--- src/rtl/instr_q_drain.sv ---
// instr_q_drain: pops queue head, issues line requests to memory (flush expands to FLUSH_LINES), returns one completion
module instr_q_drain #(
  parameter int CL_SIZE = 128,
  parameter int FLUSH_LINES = 4
) (
  input  logic               clk,
  input  logic               rst,
  input  logic               q_valid,
  input  logic [31:0]        q_addr,
  input  logic [2:0]         q_operation,
  input  logic               q_is_flush,
  input  logic [1:0]         q_src,
  input  logic [1:0]         q_dest,
  output logic               q_dealloc,
  output logic               mem_req_valid,
  input  logic               mem_req_ready,
  output logic [31:0]        mem_req_addr,
  output logic [2:0]         mem_req_op,
  output logic [1:0]         mem_req_dest,
  input  logic               mem_resp_valid,
  input  logic [CL_SIZE-1:0] mem_resp_data,
  output logic               resp_valid,
  input  logic               resp_ready,
  output logic [1:0]         resp_src,
  output logic [31:0]        resp_addr,
  output logic               resp_is_flush,
  output logic [CL_SIZE-1:0] resp_data,
  output logic               busy
);
  localparam int OFF = $clog2(CL_SIZE / 8);
  localparam int LW = 32 - OFF;
  localparam int KW = FLUSH_LINES > 1 ? $clog2(FLUSH_LINES) : 1;
  localparam logic [KW-1:0] LAST = KW'(FLUSH_LINES - 1);
  typedef enum logic [1:0] {IDLE, REQ, WAIT, RESP} state_t;
  state_t state, state_nx;
  logic [31:0] addr;
  logic [2:0] op;
  logic flush;
  logic [1:0] src, dest;
  logic [KW-1:0] k;
  logic [CL_SIZE-1:0] data;
  logic pop, in_req, in_resp, got_resp;
  always_comb begin
    pop = state == IDLE && q_valid && !rst;
    in_req = state == REQ;
    in_resp = state == RESP;
    got_resp = state == WAIT && mem_resp_valid;
    state_nx = state == IDLE ? (q_valid ? REQ : IDLE) :
               state == REQ  ? (mem_req_ready ? WAIT : REQ) :
               state == WAIT ? (!mem_resp_valid ? WAIT : (flush && k != LAST) ? REQ : RESP) :
               (resp_ready ? IDLE : RESP);
    q_dealloc = pop;
    mem_req_valid = in_req;
    mem_req_addr = in_req ? {addr[31:OFF] + LW'(k), {OFF{1'b0}}} : '0;
    mem_req_op = in_req ? op : '0;
    mem_req_dest = in_req ? dest : '0;
    resp_valid = in_resp;
    resp_src = in_resp ? src : '0;
    resp_addr = in_resp ? addr : '0;
    resp_is_flush = in_resp && flush;
    resp_data = (in_resp && !flush) ? data : '0;
    busy = state != IDLE;
  end
  always_ff @(posedge clk)
    state <= rst ? IDLE : state_nx;
  always_ff @(posedge clk) begin
    if (rst) begin
      addr <= '0;
      op <= '0;
      flush <= 1'b0;
      src <= '0;
      dest <= '0;
      k <= '0;
      data <= '0;
    end else if (pop) begin
      addr <= q_addr;
      op <= q_operation;
      flush <= q_is_flush;
      src <= q_src;
      dest <= q_dest;
      k <= '0;
      data <= '0;
    end else if (got_resp) begin
      if (flush) k <= k + 1'b1;
      else data <= mem_resp_data;
    end
  end
endmodule
--- config.mk ---
export PLATFORM = asap7
export DESIGN_NAME = instr_q_drain
export DESIGN_NICKNAME = d
export VERILOG_FILES = /design/src/rtl/instr_q_drain.sv
export SDC_FILE = /design/constraint.sdc
export NUM_CORES = 1
export LEC_CHECK = 0
export BUFFER_PORTS_ARGS = -buffer_cell BUFx2_ASAP7_75t_R
export CAP_MARGIN = 20
export CORE_MARGIN = 1
export CORE_UTILIZATION = 35
export CORNER = TC
export DETAILED_ROUTE_END_ITERATION = 7
export PLACE_DENSITY = 0.58
export SYNTH_ARGS = -nofsm -noshare
export SYNTH_HDL_FRONTEND = slang
export SYNTH_SLANG_ARGS = --single-unit
--- constraint.sdc ---
# times in ps, capacitances in fF
create_clock -name clk -period 560 [get_ports clk]
set_input_delay 56 -clock clk [delete_from_list [all_inputs] [get_ports clk]]
set_output_delay 56 -clock clk [all_outputs]
set_load 5 [all_outputs]
==> impl_metrics.toml, run 1 <==
[outcome]
status = "complete, but fails checks"
violations = "slew limit"

[final_layout]
final_common_cell = "BUFx2"
n_antenna_cell = 0
design_area_sq_um = 162
fin_nets = 1549
fin_util = 0.493
final-instance-count-excl-fill = 1521
area_growth_pct = 39.0
multi_input_area_sq_um = 58.3
fillers = 1673
final_cell_mix = "545 x BUFx2, 172 x DFFHQNx1, 133 x NAND2x1"
drive_gt1_frac = 0.572
ff_latch_area_sq_um = 50.2

[floorplanning]
start_util = 0.355
io_pins = 378
rows = 67
dieHeight_microns = 20.3
core_area_sq_um = 329
die_w_microns = 20.3
die_area_sq_um = 411

[timing]
fin_crit_sh = 0.940
setup_tns_ps = 0
final-setup-viol-count = 0
hold_violations = 0
fmax_mhz = 1900
holdWs_ps = 7.09
min_period_ps = 526
drv_slew = 45
rsz0062_at_grt = "no"
worstMarginPinSlew_ps = 344
fin_skew_ps = 6.76
slew_headroom = -0.0755

[run]
maxCapViolCount = 0

[route]
num_vias = 9875
wl_microns = 3180
wl_per_cell_microns = 2.09
drtIter0Drc = 240
firstDrtPassIters = 3
viasPerCell = 6.49
drc = 0
ant_nets = 0

[min_path]
hold_path.startpoint = "q_addr[8]"
hp-class = "in2reg"

[setup_path]
worstPathArrival_ps = 470
critPathBufInv = 2
required_ps = 504
cp-end-kind = "output pin"
crit_chain = "NOR2x1 -> NAND2x1 -> BUFx10 -> NOR2x1 -> BUFx2"
critPathMaxStageDelay_ps = 109
r2r_start = "state[0]"
cp-startpoint = "state[1]"
critPathKind = "reg2out"
startpoint_type = "flip-flop"
cpMostUsedCell = "NOR2x1"
crit_family = "simple AND/OR/NAND/NOR gates"
slowest_stage = "DFFHQNx1"
crit_fanout = 88

[global_routing]
grt_pass1_vias = 9282
grt_pass1_wl_microns = 4850
grt_util_all_layers = 0.0917
grt_max_degree = 146
overflow = 0

[clock_tree]
clockRootBuffer = "BUFx4"
clkSlewWorstSetupHoldPaths_ps = 20
tritoncts = "built"
cts_buffer_depth = 2
cts.sinks = 172
htreeDepth = 4
cts_buffers = 17
clk_latency_ps = 86

[place]
gp_congestion = 0.559
dp_hpwl_microns = 2240
dp_cells = 1319
io_buffers = 373
dpl_cell_area_sq_um = 143

[logic_synthesis]
ys_types = 29
yosys.area_share.xor_xnor = 0.0222
ys.flop_type = "DFFHQNx1"
async_flop_share = 0
syn_area_sq_um = 117
ys_ff_latch = 172
synth_warnings = 1
syn-instance-count = 878
synthAdderAreaFrac = 0.00175
synth.avg_cell_area_sq_um = 0.133
synth_comb_area_leader = "simple AND/OR/NAND/NOR gates"
yosysSeqAreaShare = 0.430
synthSimpleGateAreaFrac = 0.279
synth_compound_area_frac = 0.197

[power_and_ir_drop]
pwr_density_cell_nw_per_um2 = 6020
power.leakage_nw = 156
peakVddDrop_v = 0.00268
report_power, final:
part,total [mW],leakage (nW),switching (mW),internal [mW]
registers,0.423,38.0,0.0203,0.402
clock network,0.387,10.2,0.146,0.241
logic,0.167,108,0.0863,0.0802
total,0.976,156,0.253,0.723
worst min-delay path, stage by stage:
cell and delay, ps:
BUFx2 15, BUFx2 17, AO22x1 20
sequential cells by signal (all words and copies together), names as in the netlist:
register,flops
dest,2
k,2
addr,32
data,128
op,3
state,2
src,2
flush,1
Yosys cell counts, types with 11 or more instances:
master,count,area share
AND2x2,50,0.037
AND3x1,13,0.0097
AO22x1,40,0.045
BUFx2,61,0.038
BUFx3,16,0.012
DFFHQNx1,172,0.43
INVx1,46,0.017
NAND2x1,133,0.10
NOR2x1,130,0.097
OA211x2,130,0.13
OAI21x1,11,0.011
OR3x1,17,0.013
OR4x1,12,0.010
XNOR2x2,12,0.016
what timing repair did:
item                                   in CTS  in global routing
gates resized for setup                     0                  0
setup buffers                               0                  0
endpoints found under the hold margin     161                  9
hold buffers                              161                  9
cell families after synthesis:
logic type,after synthesis
flops,172
compound gates,193
other cells,1
xor+xnor,16
fa+ha+maj,1
simple gates,369
buf+inv,126
worst paths after layout:
check	end	slack, ps	depth (start not counted)
worst min register to register	src[0]	63	2
worst min-delay path	addr[8]	7	3
worst max-delay path	resp_data[18]	34	5
worst max register to register	data[14]	116	5
cell type report:
class | count | area share
tie | 4 | 0.00108
timing repair buffer | 553 | 0.252
multi-input combinational | 579 | 0.360
sequential | 172 | 0.309
clock buffer | 27 | 0.0384
tap | 134 | 0.0241
clock inverter | 5 | 0.00332
inverter | 47 | 0.0128
metal layers:
metal	global-route usage	wire [microns]	part of all wire
M2	0.210	1210	0.38
M6	0	0	0
M5	0.0337	182	0.057
M7	0	0	0
M4	0.0497	441	0.14
M3	0.160	1340	0.42
per-stage QoR:
| step | power [mW] | worst slack, ps |
|---|---|---|
| floorplan | 0.549 | 174 |
| global placement | 0.579 | 130 |
| detailed placement | 0.580 | 128 |
| CTS | 0.981 | 30.6 |
| global route | 1.00 | 2.99 |
| finish | 0.976 | 33.6 |
Power figures use the tool's default switching activity.
==> run 2, diff against run 1 <==
--- a/config.mk
+++ b/config.mk
@@ -11,6 +11,7 @@
 export CORE_UTILIZATION = 35
 export CORNER = TC
 export DETAILED_ROUTE_END_ITERATION = 7
+export MAX_ROUTING_LAYER = M5
 export PLACE_DENSITY = 0.58
 export SYNTH_ARGS = -nofsm -noshare
 export SYNTH_HDL_FRONTEND = slang
==> run 2 against run 1 <==
- largest cell class unchanged
- sequential cell count unchanged
- clock power decreased by 14%
- critical path depth increased by 3
- the flow now finishes without violations
==> impl_metrics.toml, run 2 (synthesis gave the netlist of run 1 again) <==
[power_and_ir_drop]
combPwrFrac = 0.180
p_clk_frac = 0.362
pwr_density_cell_nw_per_um2 = 5680
p_sw_uw = 254
power.leakage_nw = 155
switching_share = 0.276
peakVddDrop_v = 0.00228
power_uw = 921
internal_power_uw = 667
power_frac_seq = 0.459

[global_routing]
grt_max_degree = 91
busiest_layer = "M2"
grt_util_all_layers = 0.119
grt_util_m2 = 0.207
overflow = 0
grt_pass1_wl_microns = 4840
grtUsagem3 = 0.163
grt_pass1_vias = 9424
grt_util_m4 = 0.0500

[route]
drc = 0
num_vias = 9807
wl_microns = 3180
viasPerCell = 6.42
ant_nets = 0
wl_per_cell_microns = 2.08
firstDrtPassIters = 4
drtIter0Drc = 180

[clock_tree]
cts_buffer_depth = 2
cts_buffers = 17
tritoncts = "built"
postCtsSetupBuffers = 0
clk_latency_ps = 85
clkSlewWorstSetupHoldPaths_ps = 18
cts.sinks = 172
htreeDepth = 4
clockRootBuffer = "BUFx4"

[timing]
min_period_ps = 521
setup_tns_ps = 0
rsz0062_at_grt = "no"
drv_slew = 0
fmax_mhz = 1920
final-setup-viol-count = 0
fin_crit_sh = 0.931
worstMarginPinSlew_ps = 164
hold_violations = 0
slew_headroom = 0.489
fin_skew_ps = 5.50

[final_layout]
fin_nets = 1555
drive_gt1_frac = 0.574
largestRegisters = "data x128, addr x32, op x3"
largest_reg_flops = 128
top_register = "data"
final_cell_mix = "548 x BUFx2, 172 x DFFHQNx1, 133 x NAND2x1"
fin_util = 0.493
final_common_cell = "BUFx2"
n_antenna_cell = 0
area_growth_pct = 39.0
fillers = 1671
final-instance-count-excl-fill = 1527

[floorplanning]
core_area_sq_um = 329
dieHeight_microns = 20.3
die_area_sq_um = 411
start_util = 0.355
die_w_microns = 20.3
rows = 67
io_pins = 378

[setup_path]
cp-end-kind = "output pin"
cp-startpoint = "k[0]"
worstPathArrival_ps = 465
r2r_start = "state[0]"
startpoint_type = "flip-flop"
crit_fanout = 11
critPathKind = "reg2out"
required_ps = 504

[place]
dp_hpwl_microns = 2310
dp_cells = 1324
gp_congestion = 0.599
io_buffers = 373

[min_path]
hp-class = "in2reg"
hold_path.startpoint = "q_addr[12]"

[outcome]
status = "complete, no violations"

[run]
maxCapViolCount = 0
run 2: power by group through the flow:
stage / Combinational (mW) / Sequential, mW / Clock (mW)
final: 0.166 / 0.423 / 0.333
after CTS: 0.166 / 0.423 / 0.339
after detailed placement: 0.144 / 0.436 / 0
after floorplan: 0.117 / 0.431 / 0
after global placement: 0.144 / 0.436 / 0
after global routing: 0.175 / 0.424 / 0.348
run 2: layout make-up:
class	count	area [sq um]	area share
Clock buffer	25	4.86	0.0299
Clock inverter	7	1.39	0.00854
Inverter	47	2.08	0.0129
Multi-Input combinational cell	579	58.3	0.360
Sequential cell	172	50.2	0.309
Tap cell	134	3.91	0.0241
Tie cell	4	0.175	0.00108
Timing Repair Buffer	559	41.3	0.255
run 2: critical path, cell delays in order (launching register included):
cell      delay [ps]
DFFHQNx1          68
OR2x2             33
FAx1              32
INVx1             36
OR5x1             83
OR4x1             51
XNOR2x2           30
AND2x2            19
BUFx2             28
run 2: through the flow:
| step | area (sq um) | worst slack [ps] | hold WS [ps] |
|---|---|---|---|
| 3_5_place_dp | 144 | 128 | 63.3 |
| 5_1_grt | 162 | 18.8 | 0.130 |
| 6_report | 162 | 38.5 | 7.28 |
| 2_1_floorplan | 117 | 174 | 61.9 |
| 4_1_cts | 162 | 30.4 | 0.858 |
| 3_3_place_gp | 144 | 131 | 63.5 |
run 2: routing by layer:
layer,vias to the layer above,share of wire,wire length (microns)
M1,3943,-,-
M2,4998,0.39,1240
M3,675,0.42,1330
M4,191,0.13,417
M5,0,0.059,186
M6,0,0,0
M7,-,0,0
run 2: worst paths after layout:
check	to	slack [ps]	cells after the start
setup reg to reg	data[77]	159	6
hold / removal	addr[12]	7	3
setup / recovery	mem_req_addr[26]	39	8
hold reg to reg	op[1]	64	2
run 2: timing repair:
item	CTS	global route
hold buffers	169	2
gates resized for setup	0	0
hold endpoints to repair	169	2
==> run 3, diff against run 2 <==
--- a/config.mk
+++ b/config.mk
@@ -8,11 +8,11 @@
 export BUFFER_PORTS_ARGS = -buffer_cell BUFx2_ASAP7_75t_R
 export CAP_MARGIN = 20
 export CORE_MARGIN = 1
-export CORE_UTILIZATION = 35
+export CORE_UTILIZATION = 54
 export CORNER = TC
 export DETAILED_ROUTE_END_ITERATION = 7
 export MAX_ROUTING_LAYER = M5
-export PLACE_DENSITY = 0.58
+export PLACE_DENSITY = 0.84
 export SYNTH_ARGS = -nofsm -noshare
 export SYNTH_HDL_FRONTEND = slang
 export SYNTH_SLANG_ARGS = --single-unit
==> constraint.sdc (replaced) <==
# times in ps, capacitances in fF
create_clock -name clk -period 560 [get_ports clk]
set_input_delay 56 -clock clk [delete_from_list [all_inputs] [get_ports clk]]
set_output_delay 56 -clock clk [all_outputs]
set_load 10 [all_outputs]
==> run 3 against run 2 <==
- sequential cell count is the same
- wire length shrank 1.6%
- sequential power hardly changed
- clock-buffer cell count decreased by 2
- largest cell class unchanged
- highest routed layer unchanged
==> impl_metrics.toml, run 3 (synthesis gave the netlist of run 1 again) <==
[final_layout]
area_growth_pct = 38.8
largestRegisters = "data x128, addr x32, op x3"
final_cell_mix = "537 x BUFx2, 172 x DFFHQNx1, 133 x NAND2x1"
largest_reg_flops = 128
top_register = "data"
fillers = 934
final-instance-count-excl-fill = 1492
n_antenna_cell = 0
drive_gt1_frac = 0.571
final_common_cell = "BUFx2"
fin_nets = 1547

[clock_tree]
clk_latency_ps = 84
cts.repair.resized = 0
cts_hold_buf = 59
tritoncts = "built"
clockRootBuffer = "BUFx4"
clkSlewWorstSetupHoldPaths_ps = 17
cts_buffers = 17
htreeDepth = 4
cts_buffer_depth = 2
cts.sinks = 172
postCtsSetupBuffers = 0

[setup_path]
worstPathArrival_ps = 474
slowest_stage = "OR5x1"
cp-end-kind = "output pin"
startpoint_type = "flip-flop"
crit_fanout = 11
critPathKind = "reg2out"
required_ps = 504
critPathBufInv = 2
crit_family = "simple AND/OR/NAND/NOR gates"
critPathMaxStageDelay_ps = 82
crit_chain = "OR2x2 -> FAx1 -> INVx1 -> OR5x1 -> OR4x1 -> XNOR2x2 -> AND2x2 -> BUFx2"

[outcome]
status = "complete, no violations"

[timing]
setup_tns_ps = 0
fin_crit_sh = 0.946
slew_headroom = 0.200
fmax_mhz = 1890
drv_slew = 0
worstMarginPinSlew_ps = 256
min_period_ps = 530
final-setup-viol-count = 0
rsz0062_at_grt = "no"
hold_violations = 0
fin_skew_ps = 5.72

[route]
drtIter0Drc = 302
firstDrtPassIters = 3
drc = 0
ant_nets = 0
wl_microns = 3130
num_vias = 10214
wl_per_cell_microns = 2.10
viasPerCell = 6.85

[floorplanning]
die_area_sq_um = 279
core_area_sq_um = 213
start_util = 0.547
rows = 54
io_pins = 378
dieHeight_microns = 16.7
die_w_microns = 16.7

[place]
dp_hpwl_microns = 2140
io_buffers = 373
dp_cells = 1297
gp_congestion = 0.640

[global_routing]
overflow = 0
grt_pass1_vias = 8953
grt_max_degree = 110
grt_pass1_wl_microns = 4590
grt_util_all_layers = 0.164

[run]
maxCapViolCount = 0

[min_path]
hp-class = "in2reg"

[power_and_ir_drop]
peakVddDrop_v = 0.00311
power.leakage_nw = 156
pwr_density_cell_nw_per_um2 = 5970
-- run 3: cell types whose count changed in the layout (fill, tap and decap cells not counted) --
cell,change
INVx3,+2
BUFx10,+1
BUFx6f,-1
INVx5,-3
BUFx2,-11
CKINVDCx6p67,+1
CKINVDCx8,+1
BUFx24,+2
BUFx3,-1
-- run 3: path summary, 6_finish.rpt --
check / start / to / slack [ps] / cells after the start
hold / removal: mem_resp_data[17] / data[17] / 5 / 2
setup / recovery: k[0] / mem_req_addr[26] / 30 / 8
setup reg to reg: state[1] / data[30] / 125 / 5
hold reg to reg: src[1] / src[1] / 64 / 2
-- run 3: power breakdown --
group	switching (mW)	internal, mW	leakage [nW]
clock network	0.151	0.216	9.46
logic	0.0987	0.0793	109
registers	0.0207	0.402	38.0
-- run 3: per-layer routing --
metal | track usage | wire length (microns) | part of all wire | vias to the layer above
M7 | - | 0 | 0 | -
M6 | - | 0 | 0 | 0
M5 | 0.0576 | 194 | 0.062 | 0
M4 | 0.0610 | 424 | 0.14 | 224
M3 | 0.230 | 1440 | 0.46 | 826
M2 | 0.274 | 1060 | 0.34 | 5238
M1 | - | - | - | 3926
-- run 3: area by class of cell --
class                           instances  area (sq um)  area share
Sequential cell                       172          50.2       0.310
Multi-Input combinational cell        579          58.3       0.360
Clock buffer                           23          5.44      0.0336
Clock inverter                          8          1.90      0.0117
Tie cell                                4         0.175     0.00108
Inverter                               47          2.08      0.0129
Tap cell                              108          3.15      0.0194
Timing Repair Buffer                  551          40.8       0.252
-- run 3: metrics by stage --
stage | worst slack (ps) | hold WS, ps | util | power (mW) | instance area [sq um]
2_1_floorplan | 166 | 61.9 | - | 0.561 | 117
4_1_cts | 28.9 | 0.0864 | 0.724 | 0.955 | 154
3_5_place_dp | 120 | 63.6 | 0.669 | 0.591 | 143
3_3_place_gp | 124 | 63.5 | 0.669 | 0.590 | 143
5_1_grt | 9.87 | 0.320 | 0.759 | 0.990 | 162
6_report | 30.0 | 5.32 | 0.759 | 0.968 | 162
